**src/rtl/uart_rx_if.sv**
```systemverilog
// Byte-level signal bundle of the UART receiver: serial line in, byte and strobes out.
// The master side drives the line; the slave side is the receiver.
interface uart_rx_if;
   logic       rx;
   logic [7:0] data_out;
   logic       ready_out;
   logic       frame_err;
   logic       busy;

   modport master (output rx, input data_out, ready_out, frame_err, busy);
   modport slave  (input rx, output data_out, ready_out, frame_err, busy);
endinterface

```
**src/rtl/uart_rx.sv**
```systemverilog
// 8N1 UART receiver: two-flop line synchronizer, mid-bit sampling FSM, and registered
// single-cycle byte/frame-error strobes. A held-low line parks in BREAK.
module uart_rx #(
   parameter int CLKS_PER_BIT = 868
) (
   input  logic      clk,
   input  logic      rst,
   uart_rx_if.slave  bus
);
   localparam int HALF  = CLKS_PER_BIT / 2;
   localparam int CNT_W = $clog2(CLKS_PER_BIT);
   localparam logic [CNT_W-1:0] CNT_HALF = CNT_W'(HALF - 1);
   localparam logic [CNT_W-1:0] CNT_LAST = CNT_W'(CLKS_PER_BIT - 1);
   localparam logic [CNT_W-1:0] CNT_ONE  = CNT_W'(1);

   typedef enum logic [2:0] {
      IDLE  = 3'd0,
      START = 3'd1,
      DATA  = 3'd2,
      STOP  = 3'd3,
      BREAK = 3'd4
   } state_e;

   state_e           state_q, state_d;
   logic             rx_s1_q, rx_s2_q;
   logic [CNT_W-1:0] cnt_q, cnt_d;
   logic [2:0]       bit_idx_q, bit_idx_d;
   logic [7:0]       shift_q, shift_d;
   logic [7:0]       data_q, data_d;
   logic             ready_q, ready_d;
   logic             ferr_q, ferr_d;
   logic             busy_q, busy_d;

   // State, datapath and synchronizer registers
   always_ff @(posedge clk) begin
      if (rst) begin
         state_q   <= IDLE;
         rx_s1_q   <= 1'b1;
         rx_s2_q   <= 1'b1;
         cnt_q     <= '0;
         bit_idx_q <= 3'd0;
         shift_q   <= 8'h00;
         data_q    <= 8'h00;
         ready_q   <= 1'b0;
         ferr_q    <= 1'b0;
         busy_q    <= 1'b0;
      end else begin
         state_q   <= state_d;
         rx_s1_q   <= bus.rx;
         rx_s2_q   <= rx_s1_q;
         cnt_q     <= cnt_d;
         bit_idx_q <= bit_idx_d;
         shift_q   <= shift_d;
         data_q    <= data_d;
         ready_q   <= ready_d;
         ferr_q    <= ferr_d;
         busy_q    <= busy_d;
      end
   end

   // Next-state logic; the strobes default low so each is set for exactly one cycle
   always_comb begin
      state_d   = state_q;
      cnt_d     = cnt_q;
      bit_idx_d = bit_idx_q;
      shift_d   = shift_q;
      data_d    = data_q;
      ready_d   = 1'b0;
      ferr_d    = 1'b0;
      case (state_q)
         IDLE: begin
            if (!rx_s2_q) begin
               state_d = START;
               cnt_d   = '0;
            end else begin
               state_d = IDLE;
            end
         end
         START: begin
            if (cnt_q == CNT_HALF) begin
               if (!rx_s2_q) begin
                  state_d   = DATA;
                  cnt_d     = '0;
                  bit_idx_d = 3'd0;
               end else begin
                  state_d = IDLE;
               end
            end else begin
               cnt_d = cnt_q + CNT_ONE;
            end
         end
         DATA: begin
            if (cnt_q == CNT_LAST) begin
               shift_d = {rx_s2_q, shift_q[7:1]};
               cnt_d   = '0;
               if (bit_idx_q == 3'd7) begin
                  state_d = STOP;
               end else begin
                  bit_idx_d = bit_idx_q + 3'd1;
               end
            end else begin
               cnt_d = cnt_q + CNT_ONE;
            end
         end
         STOP: begin
            // Leaving at mid-stop-bit lets a back-to-back start edge be caught
            if (cnt_q == CNT_LAST) begin
               cnt_d = '0;
               if (rx_s2_q) begin
                  data_d  = shift_q;
                  ready_d = 1'b1;
                  state_d = IDLE;
               end else begin
                  ferr_d  = 1'b1;
                  state_d = BREAK;
               end
            end else begin
               cnt_d = cnt_q + CNT_ONE;
            end
         end
         BREAK: begin
            if (rx_s2_q) begin
               state_d = IDLE;
            end else begin
               state_d = BREAK;
            end
         end
         default: begin
            state_d = IDLE;
         end
      endcase
      busy_d = (state_d != IDLE);
   end

   assign bus.data_out  = data_q;
   assign bus.ready_out = ready_q;
   assign bus.frame_err = ferr_q;
   assign bus.busy      = busy_q;
endmodule

```
**src/flat_wrapper.sv**
```systemverilog
// flat-port wrapper written by rule: the top's interface ports become plain ports
module uart_rx_flat 
#(
   parameter int CLKS_PER_BIT = 868
)
  (clk, rst, bus_rx, bus_data_out, bus_ready_out, bus_frame_err, bus_busy);
  uart_rx_if bus_i ();
  input  logic clk;
  input  logic rst;
  input wire logic [$bits(bus_i.rx)-1:0] bus_rx;
  output wire logic [$bits(bus_i.data_out)-1:0] bus_data_out;
  output wire logic [$bits(bus_i.ready_out)-1:0] bus_ready_out;
  output wire logic [$bits(bus_i.frame_err)-1:0] bus_frame_err;
  output wire logic [$bits(bus_i.busy)-1:0] bus_busy;
  assign bus_i.rx = bus_rx;
  assign bus_data_out = bus_i.data_out;
  assign bus_ready_out = bus_i.ready_out;
  assign bus_frame_err = bus_i.frame_err;
  assign bus_busy = bus_i.busy;
  uart_rx #(.CLKS_PER_BIT(CLKS_PER_BIT)) u_core (.clk(clk), .rst(rst), .bus(bus_i));
endmodule
```
**config.mk**
```make
export PLATFORM = ihp-sg13g2
export DESIGN_NAME = uart_rx_flat
export DESIGN_NICKNAME = d
export VERILOG_FILES = /design/src/rtl/uart_rx_if.sv /design/src/rtl/uart_rx.sv /design/src/flat_wrapper.sv
export SDC_FILE = /design/constraint.sdc
export NUM_CORES = 1
export LEC_CHECK = 0
export BUFFER_PORTS_ARGS = -buffer_cell sg13g2_buf_1
export CAP_MARGIN = 10
export CORE_MARGIN = 30
export CORE_UTILIZATION = 50
export CTS_CLUSTER_SIZE = 8
export DETAILED_ROUTE_END_ITERATION = 8
export PLACE_DENSITY = 0.75
export SYNTH_ARGS = -nofsm -noshare
export SYNTH_HDL_FRONTEND = slang
export SYNTH_SLANG_ARGS = --single-unit
```
**constraint.sdc**
```tcl
create_clock -name clk -period 1.4 [get_ports clk]
set_input_delay 0.21 -clock clk [delete_from_list [all_inputs] [get_ports clk]]
set_output_delay 0.21 -clock clk [all_outputs]
set_load 0.01 [all_outputs]
```
==> results of run 1 <==
per-stage QoR:
step	instance area [um2]	setup slack [ns]
after floorplan	3870	0.235
after global placement	3980	0.138
after detailed placement	3980	0.104
after CTS	4130	0.0834
after global routing	4130	0.0226
final	4130	0.0814
final cells by class:
type                            instances  area [um2]  area share
Multi-Input combinational cell        163        1620       0.393
Inverter                               12        65.3      0.0158
Clock buffer                            9         131      0.0316
Timing Repair Buffer                   29         214      0.0518
Clock inverter                          3        16.3     0.00395
Tie cell                               37         269      0.0650
Sequential cell                        37        1810       0.439
cells in the final DEF, fill, tap and decap left out, types with 4 or more instances in the layout:
master    synthesis  final
a21oi_1          21     21
dfrbpq_1         37     37
and2_1           14     14
nor3_1            8      8
a22oi_1           4      4
nand2b_1          4      4
nand3_1           9      9
nand2_1          26     26
tiehi             1     37
nor2_1           14     14
mux2_1            8      8
buf_4             1      9
or2_1             7      7
o21ai_1          13     13
nor4_1            5      5
nand4_1           4      4
buf_1             6     27
inv_1            12     15
cell families (layout without fill, tap and decap cells):
logic type,count (synthesis),count (layout),synth area share
muxes,8,8,0.0402
DFF,37,37,0.502
buffers and inverters,22,53,0.0458
and+or+nand+nor,107,107,0.274
xor gates and xnor gates,2,2,0.00804
other,1,37,0.00201
AOI/OAI and AO/OA,46,46,0.128
registers in the layout, summed over array words and instances (netlist names), 3 cells and up:
signal / cells
u_core.state_q: 3
u_core.shift_q: 8
u_core.bus.data_out: 8
u_core.bit_idx_q: 3
u_core.cnt_q: 10
power by group:
part	total, W	switching (W)	internal, W
clock	0.000488	0.000246	0.000242
sequential	0.00143	0.00000395	0.00143
combinational	0.0000547	0.0000408	0.0000139
final timing paths:
kind / start / end / cells after the start
hold / removal: bus_rx / u_core.rx_s1_q / 2
setup reg to reg: u_core.cnt_q[1] / u_core.bus.data_out[5] / 6
setup / recovery: u_core.cnt_q[1] / u_core.bus.data_out[5] / 6
hold reg to reg: u_core.rx_s1_q / u_core.rx_s2_q / 1
layer usage:
metal,wire length (um),up-vias
Metal1,-,904
Metal2,3010,727
Metal3,2750,49
Metal4,217,0
Metal5,0,-
worst max-delay path, stage by stage (launching register included):
cell	delay [ns]
dfrbpq_1	0.25
nand2_2	0.10
or4_2	0.25
or4_1	0.21
buf_2	0.15
mux2_1	0.15
and2_1	0.09
==> impl_metrics.env, run 1 <==
export IMPL_status="finished clean"
export IMPL_cts_htree_levels=3
export IMPL_tritoncts="built"
export IMPL_drv_fanout=0
export IMPL_routed_via_density=5.79
export IMPL_p_per_area_nw_per_um2=479
export IMPL_seq_area_frac_synth=0.502
export IMPL_arrival_ns=1.43
export IMPL_finalSetupViolCount=0
export IMPL_synthCells=223
export IMPL_syn_area_um2=3610
export IMPL_critPathMaxFanout=8
export IMPL_synth_top_cell_by_area="dfrbpq_1"
export IMPL_grt_pass1_vias=1730
export IMPL_cts_setup_buffers=0
export IMPL_cts_resized=0
export IMPL_period_minus_slack_ns=1.32
export IMPL_nets=292
export IMPL_vias=1680
export IMPL_initial_core_util=0.514
export IMPL_place_inst=278
export IMPL_cp_required_ns=1.51
export IMPL_core_um2=7030
export IMPL_fmax_ghz=0.758
export IMPL_grt_util_metal4=0
export IMPL_drt_iter0_drc=71
export IMPL_taps=0
export IMPL_hold_ws_ns=0.147
export IMPL_cp_start_kind="register"
export IMPL_busiest_layer="Metal2"
export IMPL_dpl_hpwl_mm=4.58
export IMPL_drt_first_pass_iters=4
export IMPL_dieHeight_um=145
export IMPL_drv_slew=0
export IMPL_cts_buffers=9
export IMPL_synthTopCellsByCount="37 x dfrbpq_1, 26 x nand2_1, 21 x a21oi_1"
export IMPL_utilization=0.588
export IMPL_peakVddDrop_uv=4750
export IMPL_drive_gt1_frac=0.0621
export IMPL_instances_no_fill=290
export IMPL_power_w=0.00198
export IMPL_maxCapViolCount=0
export IMPL_die_area_um2=21000
export IMPL_overflow=0
export IMPL_worstSetupPathType="register to register"
export IMPL_ys_top_cells_by_area="dfrbpq_1 50%, a21oi_1 5.3%, nand2_1 5.2%"
export IMPL_wl_mm=5.98
export IMPL_leakagePower_nw=195
export IMPL_rsz0062_at_grt="false"
export IMPL_grt_metal2_usage=0.103
export IMPL_clk_pin_slew_worst_paths_ns=0.04
export IMPL_num_rows=22
export IMPL_wl_per_cell_um=20.6
export IMPL_cts_root_buf="buf_4"
export IMPL_grt_pass1_wl_mm=10.1
export IMPL_drc=0
export IMPL_antenna_left=0
export IMPL_clockBufferDepth=2
export IMPL_antenna_found_initial=0
export IMPL_clock_latency_ns=0.23
export IMPL_io_pins=14
export IMPL_diodes=0
export IMPL_ys_seq_elements=37
export IMPL_tns_ns=0
export IMPL_postSynthAreaPerCell_um2=16.2
export IMPL_yosys_area_top_type_share=0.502
export IMPL_hold_path_class="input pin to register"
export IMPL_finalHoldViolCount=0
export IMPL_cp_end_kind="register"
export IMPL_grt_use_metal3=0.0670
export IMPL_synth_warnings=1
export IMPL_ys_types=33
export IMPL_reg2reg_slack_ns=0.08
export IMPL_syn2layout_area_growth_pct=14.5
export IMPL_grt_usage=0.0416
export IMPL_finClkSkew_ns=0.0100
export IMPL_fill_cells=382
export IMPL_cts_hold_buffers=0
export IMPL_grt_max_degree=9
export IMPL_die_w_um=145
export IMPL_clkSinkCount=37
export IMPL_slew_headroom=0.908
export IMPL_synth_main_ff_cell="dfrbpq_1"
export IMPL_place_gp_congestion=0.474
export IMPL_finalCritPeriodShare=0.942
export IMPL_worst_pin_slew_ns=0.230
export IMPL_post_synth_top_count_cell="dfrbpq_1"
export IMPL_port_buffers=13
No activity file was read; power rests on OpenSTA's default activity.
==> run 2: changes to the inputs <==
--- a/config.mk
+++ b/config.mk
@@ -7,6 +7,7 @@
 export LEC_CHECK = 0
 export BUFFER_PORTS_ARGS = -buffer_cell sg13g2_buf_1
 export CAP_MARGIN = 10
+export CORE_ASPECT_RATIO = 0.8
 export CORE_MARGIN = 30
 export CORE_UTILIZATION = 50
 export CTS_CLUSTER_SIZE = 8
==> run 2 against run 1 <==
Compared with the run above: combinational power shrank 1%; largest cell class unchanged; hold slack gained 0.0098 ns; via count shrank 0.12%; clock skew shrank 0.0030 ns; final cell count grew 1.0%; setup slack gained 0.012 ns.
==> impl_metrics.env, run 2 (synthesized netlist as in run 1, its figures left out) <==
export IMPL_hold_path_class="input pin to register"
export IMPL_cp_required_ns=1.49
export IMPL_reg2regPathDepth=6
export IMPL_antenna_left=0
export IMPL_reg2reg_slack_ns=0.09
export IMPL_vias=1678
export IMPL_cp_start_kind="register"
export IMPL_reg2reg_from="u_core.cnt_q[1]"
export IMPL_cts_root_buf="buf_4"
export IMPL_power_w=0.00197
export IMPL_finClkSkew_ns=0.00698
export IMPL_instances_no_fill=293
export IMPL_clockBufferDepth=2
export IMPL_finalCritPeriodShare=0.933
export IMPL_place_gp_congestion=0.485
export IMPL_core_um2=7150
export IMPL_cts_buffers=9
export IMPL_arrival_ns=1.40
export IMPL_syn2layout_area_growth_pct=15.0
export IMPL_finalSetupViolCount=0
export IMPL_dpl_hpwl_mm=4.82
export IMPL_peakVddDrop_uv=8080
export IMPL_fill_cells=405
export IMPL_worst_pin_slew_ns=0.259
export IMPL_clock_latency_ns=0.22
export IMPL_die_area_um2=21100
export IMPL_utilization=0.581
export IMPL_wl_metal4_um=181
export IMPL_drive_gt1_frac=0.0580
export IMPL_rsz0062_at_grt="false"
export IMPL_grt_pass1_vias=1708
export IMPL_drt_iter0_drc=111
export IMPL_dieHeight_um=136
export IMPL_whs_path_depth=2
export IMPL_metal2_length_mm=2.94
export IMPL_port_buffers=13
export IMPL_p_per_area_nw_per_um2=475
export IMPL_cts_resized=0
export IMPL_clkSinkCount=37
export IMPL_critPathMaxFanout=8
export IMPL_cts_setup_buffers=0
export IMPL_antenna_found_initial=0
export IMPL_cts_hold_buffers=0
export IMPL_taps=0
export IMPL_drc=0
export IMPL_place_inst=281
export IMPL_drv_fanout=0
export IMPL_finalHoldViolCount=0
export IMPL_cp_end_kind="register"
export IMPL_tritoncts="built"
export IMPL_fmax_ghz=0.766
export IMPL_hold_ws_ns=0.156
export IMPL_initial_core_util=0.505
export IMPL_diodes=0
export IMPL_worstSetupPathType="register to register"
export IMPL_period_minus_slack_ns=1.31
export IMPL_die_w_um=155
export IMPL_leakagePower_nw=199
export IMPL_overflow=0
export IMPL_final_cell_mix="37 x dfrbpq_1, 37 x tiehi, 31 x buf_1"
export IMPL_grt_max_degree=9
export IMPL_grt_usage=0.0422
export IMPL_slew_headroom=0.897
export IMPL_status="finished clean"
export IMPL_clk_pin_slew_worst_paths_ns=0.04
export IMPL_min_to="u_core.rx_s1_q"
export IMPL_largest_reg_flops=10
export IMPL_grt_pass1_wl_mm=9.94
export IMPL_num_rows=20
export IMPL_drv_slew=0
export IMPL_largest_register="u_core.cnt_q"
export IMPL_maxCapViolCount=0
export IMPL_r2r_end="u_core.shift_q[2]"
export IMPL_wl_mm=6.16
export IMPL_tns_ns=0
export IMPL_routed_via_density=5.73
export IMPL_wl_metal3_mm=3.03
export IMPL_drt_first_pass_iters=4
export IMPL_nets=295
export IMPL_cts_htree_levels=3
export IMPL_hp_start="bus_rx"
export IMPL_io_pins=14
export IMPL_wl_per_cell_um=21.0
run 2: cell count changes in the layout (fill, tap and decap cells not counted):
cell,change
buf_1,+4
buf_2,-1
run 2: layout make-up:
type / instances / area, um2 / share of cell area
multi-input cells: 163 / 1620 / 0.391
repair buffers: 32 / 234 / 0.0564
flip-flops and latches: 37 / 1810 / 0.437
clock buffers: 9 / 131 / 0.0315
inverters: 12 / 65.3 / 0.0157
clock inverters: 3 / 16.3 / 0.00393
tie cells: 37 / 269 / 0.0647
run 2: power breakdown:
group | switching, W | internal (W) | total [W]
sequential | 0.00000454 | 0.00143 | 0.00143
combinational | 0.0000401 | 0.0000139 | 0.0000540
clock | 0.000241 | 0.000242 | 0.000483
total | 0.000286 | 0.00169 | 0.00197
run 2: worst max path at each step:
| stage | from | endpoint | slack [ns] | cells past startpoint |
|---|---|---|---|---|
| floorplan | u_core.cnt_q[5] | u_core.bus.data_out[0] | 0.23 | 6 |
| global placement | u_core.cnt_q[1] | u_core.bus.data_out[6] | 0.13 | 6 |
| detailed placement | u_core.cnt_q[1] | u_core.bus.data_out[3] | 0.11 | 6 |
| CTS | u_core.cnt_q[0] | u_core.bus.data_out[5] | 0.10 | 6 |
| global route | u_core.cnt_q[1] | u_core.shift_q[2] | 0.02 | 6 |
| finish | u_core.cnt_q[1] | u_core.shift_q[2] | 0.09 | 6 |
run 2: critical path, stage by stage, from the launching register on:
cell and delay [ns]:
dfrbpq_1 0.25, nand2_2 0.10, nor4_2 0.25, and2_1 0.27, buf_1 0.16, nand2_1 0.07
a21oi_1 0.08
run 2: layer usage:
| metal | track usage | share of wire |
|---|---|---|
| Metal5 | 0 | 0 |
| Metal4 | 0 | 0.029 |
| Metal3 | 0.0776 | 0.49 |
| Metal2 | 0.0922 | 0.48 |
run 2: per-stage QoR:
| stage | instance area, um2 | setup slack, ns |
|---|---|---|
| after detailed placement | 4000 | 0.113 |
| after global routing | 4150 | 0.0188 |
| after CTS | 4150 | 0.102 |
| after floorplan | 3870 | 0.235 |
| final | 4150 | 0.0937 |
| after global placement | 4000 | 0.127 |
==> run 3: changes to the inputs <==
--- a/config.mk
+++ b/config.mk
@@ -9,10 +9,11 @@
 export CAP_MARGIN = 10
 export CORE_ASPECT_RATIO = 0.8
 export CORE_MARGIN = 30
-export CORE_UTILIZATION = 50
+export CORE_UTILIZATION = 25
 export CTS_CLUSTER_SIZE = 8
 export DETAILED_ROUTE_END_ITERATION = 8
-export PLACE_DENSITY = 0.75
+export MAX_ROUTING_LAYER = Metal4
+export PLACE_DENSITY = 0.45
 export SYNTH_ARGS = -nofsm -noshare
 export SYNTH_HDL_FRONTEND = slang
 export SYNTH_SLANG_ARGS = --single-unit
==> constraint.sdc (replaced) <==
create_clock -name clk -period 1.44 [get_ports clk]
set_input_delay 0.216 -clock clk [delete_from_list [all_inputs] [get_ports clk]]
set_output_delay 0.216 -clock clk [all_outputs]
set_load 0.01 [all_outputs]
==> run 3 against run 2 <==
Compared with the run above: sequential share of layout area is 0.057 points higher; global-route usage fell by 0.11 points; combinational power about the same; clock-buffer cell count stayed put; die area rose by 54%; register-to-register slack better by 0.02 ns; sequential cell count unchanged; power fell by 1.8%; clock power increased by 1%; non-clock buffer count shrank 1; final cell count is 0.34% lower; critical path type unchanged.
==> impl_metrics.env, run 3 (synthesized netlist as in run 1, its figures left out) <==
export IMPL_critical_path_cell_chain="nand2_2, or4_2, or4_1, buf_2, mux2_1, and2_1"
export IMPL_clk_pin_slew_worst_paths_ns=0.04
export IMPL_wl_metal4_um=73
export IMPL_peakVddDrop_uv=2750
export IMPL_cts_htree_levels=3
export IMPL_finalCritPeriodShare=0.922
export IMPL_worst_pin_slew_ns=0.252
export IMPL_dieHeight_um=167
export IMPL_clock_latency_ns=0.23
export IMPL_worstSetupPathType="register to register"
export IMPL_cts_root_buf="buf_4"
export IMPL_placed_cell_area_um2=4000
export IMPL_initial_core_util=0.255
export IMPL_crit_buf_inv=1
export IMPL_finalSetupViolCount=0
export IMPL_wl_per_cell_um=22.7
export IMPL_io_pins=14
export IMPL_antenna_found_initial=0
export IMPL_cts_setup_buffers=0
export IMPL_hold_path_class="input pin to register"
export IMPL_cp_top_family="simple AND/OR/NAND/NOR gates"
export IMPL_drv_slew=0
export IMPL_final_cell_mix="37 x dfrbpq_1, 37 x tiehi, 29 x buf_1"
export IMPL_die_area_um2=32500
export IMPL_drive_gt1_frac=0.0616
export IMPL_grt_usage=0.0410
export IMPL_taps=0
export IMPL_vias=1675
export IMPL_hold_ws_ns=0.150
export IMPL_reg2reg_from="u_core.cnt_q[1]"
export IMPL_nets=294
export IMPL_overflow=0
export IMPL_clockBufferDepth=2
export IMPL_cts_buffers=9
export IMPL_drv_fanout=0
export IMPL_wl_metal3_mm=3.21
export IMPL_drt_first_pass_iters=4
export IMPL_period_minus_slack_ns=1.33
export IMPL_power_share_sequential=0.720
export IMPL_place_gp_congestion=0.575
export IMPL_p_clk_frac=0.252
export IMPL_power_w=0.00194
export IMPL_status="finished clean"
export IMPL_fin_area_um2=4150
export IMPL_leakagePower_nw=634
export IMPL_p_int_w=0.00164
export IMPL_tns_ns=0
export IMPL_cp_start_kind="register"
export IMPL_largest_reg_flops=10
export IMPL_grt_pass1_wl_mm=10.8
export IMPL_crit_slowest_cell="dfrbpq_1"
export IMPL_ff_latch_area_um2=1810
export IMPL_power_switching_w=0.000297
export IMPL_arrival_ns=1.44
export IMPL_multi_input_area_um2=1620
export IMPL_fmax_ghz=0.753
export IMPL_critPathMaxFanout=8
export IMPL_diodes=0
export IMPL_wl_mm=6.62
export IMPL_cts_resized=0
export IMPL_clkSinkCount=37
export IMPL_p_per_area_nw_per_um2=467
export IMPL_largest_register="u_core.cnt_q"
export IMPL_metal2_length_mm=3.34
export IMPL_maxCapViolCount=0
export IMPL_dpl_worst_slack_ns=0.112
export IMPL_port_buffers=13
export IMPL_setup_slack_ns=0.112
export IMPL_grt_pass1_vias=1756
export IMPL_tritoncts="built"
export IMPL_die_w_um=194
export IMPL_p_sw_frac=0.154
export IMPL_finalHoldViolCount=0
export IMPL_cp_required_ns=1.55
export IMPL_finClkSkew_ns=0.00968
export IMPL_cp_end_kind="register"
export IMPL_cp_startpoint="u_core.cnt_q[1]"
export IMPL_grt_max_degree=9
export IMPL_routed_via_density=5.74
export IMPL_core_um2=14200
export IMPL_num_rows=28
export IMPL_drc=0
export IMPL_fill_cells=971
export IMPL_slew_headroom=0.900
export IMPL_comb_power_share=0.028
export IMPL_max_stage_delay_ns=0.26
export IMPL_syn2layout_area_growth_pct=14.9
export IMPL_rsz0062_at_grt="false"
export IMPL_dpl_hpwl_mm=5.07
export IMPL_drt_iter0_drc=54
export IMPL_cts_hold_buffers=0
export IMPL_hp_start="bus_rx"
export IMPL_antenna_left=0
-- run 3: changes by cell type in the layout (fill, tap and decap cells not counted) --
| cell | change |
|---|---|
| buf_2 | +1 |
| buf_1 | -2 |
-- run 3: worst paths after layout --
| kind | to | slack, ns | depth (start not counted) |
|---|---|---|---|
| max | u_core.bus.data_out[6] | 0.11 | 6 |
| min | u_core.rx_s1_q | 0.15 | 2 |
| max reg2reg | u_core.bus.data_out[6] | 0.11 | 6 |
| min reg2reg | u_core.rx_s2_q | 0.28 | 1 |
-- run 3: area by class of cell --
cell class | instances | area share
sequential | 37 | 0.437
multi-input combinational | 163 | 0.392
tie | 37 | 0.0648
timing repair buffer | 31 | 0.0551
clock buffer | 9 | 0.0315
inverter | 12 | 0.0158
clock inverter | 3 | 0.00394
-- run 3: metal layers --
| layer | track usage | up-vias | part of all wire |
|---|---|---|---|
| Metal5 | - | - | 0 |
| Metal3 | 0.0532 | 22 | 0.48 |
| Metal4 | 0 | 0 | 0.011 |
| Metal1 | - | 909 | - |
| Metal2 | 0.0669 | 744 | 0.50 |
-- run 3: power groups by stage --
| stage | Clock [W] | Sequential, W | Combinational (W) |
|---|---|---|---|
| after floorplan | 0 | 0.00141 | 0.0000385 |
| after global placement | 0 | 0.00141 | 0.0000552 |
| after detailed placement | 0 | 0.00141 | 0.0000537 |
| after CTS | 0.000513 | 0.00139 | 0.0000538 |
| after global routing | 0.000554 | 0.00139 | 0.0000624 |
| final | 0.000489 | 0.00139 | 0.0000543 |
-- run 3: stage by stage --
step | util | std cells
3_3_place_gp | 0.282 | 280
6_report | 0.292 | 292
4_1_cts | 0.292 | 292
2_1_floorplan | - | 259
3_5_place_dp | 0.282 | 280
5_1_grt | 0.292 | 292
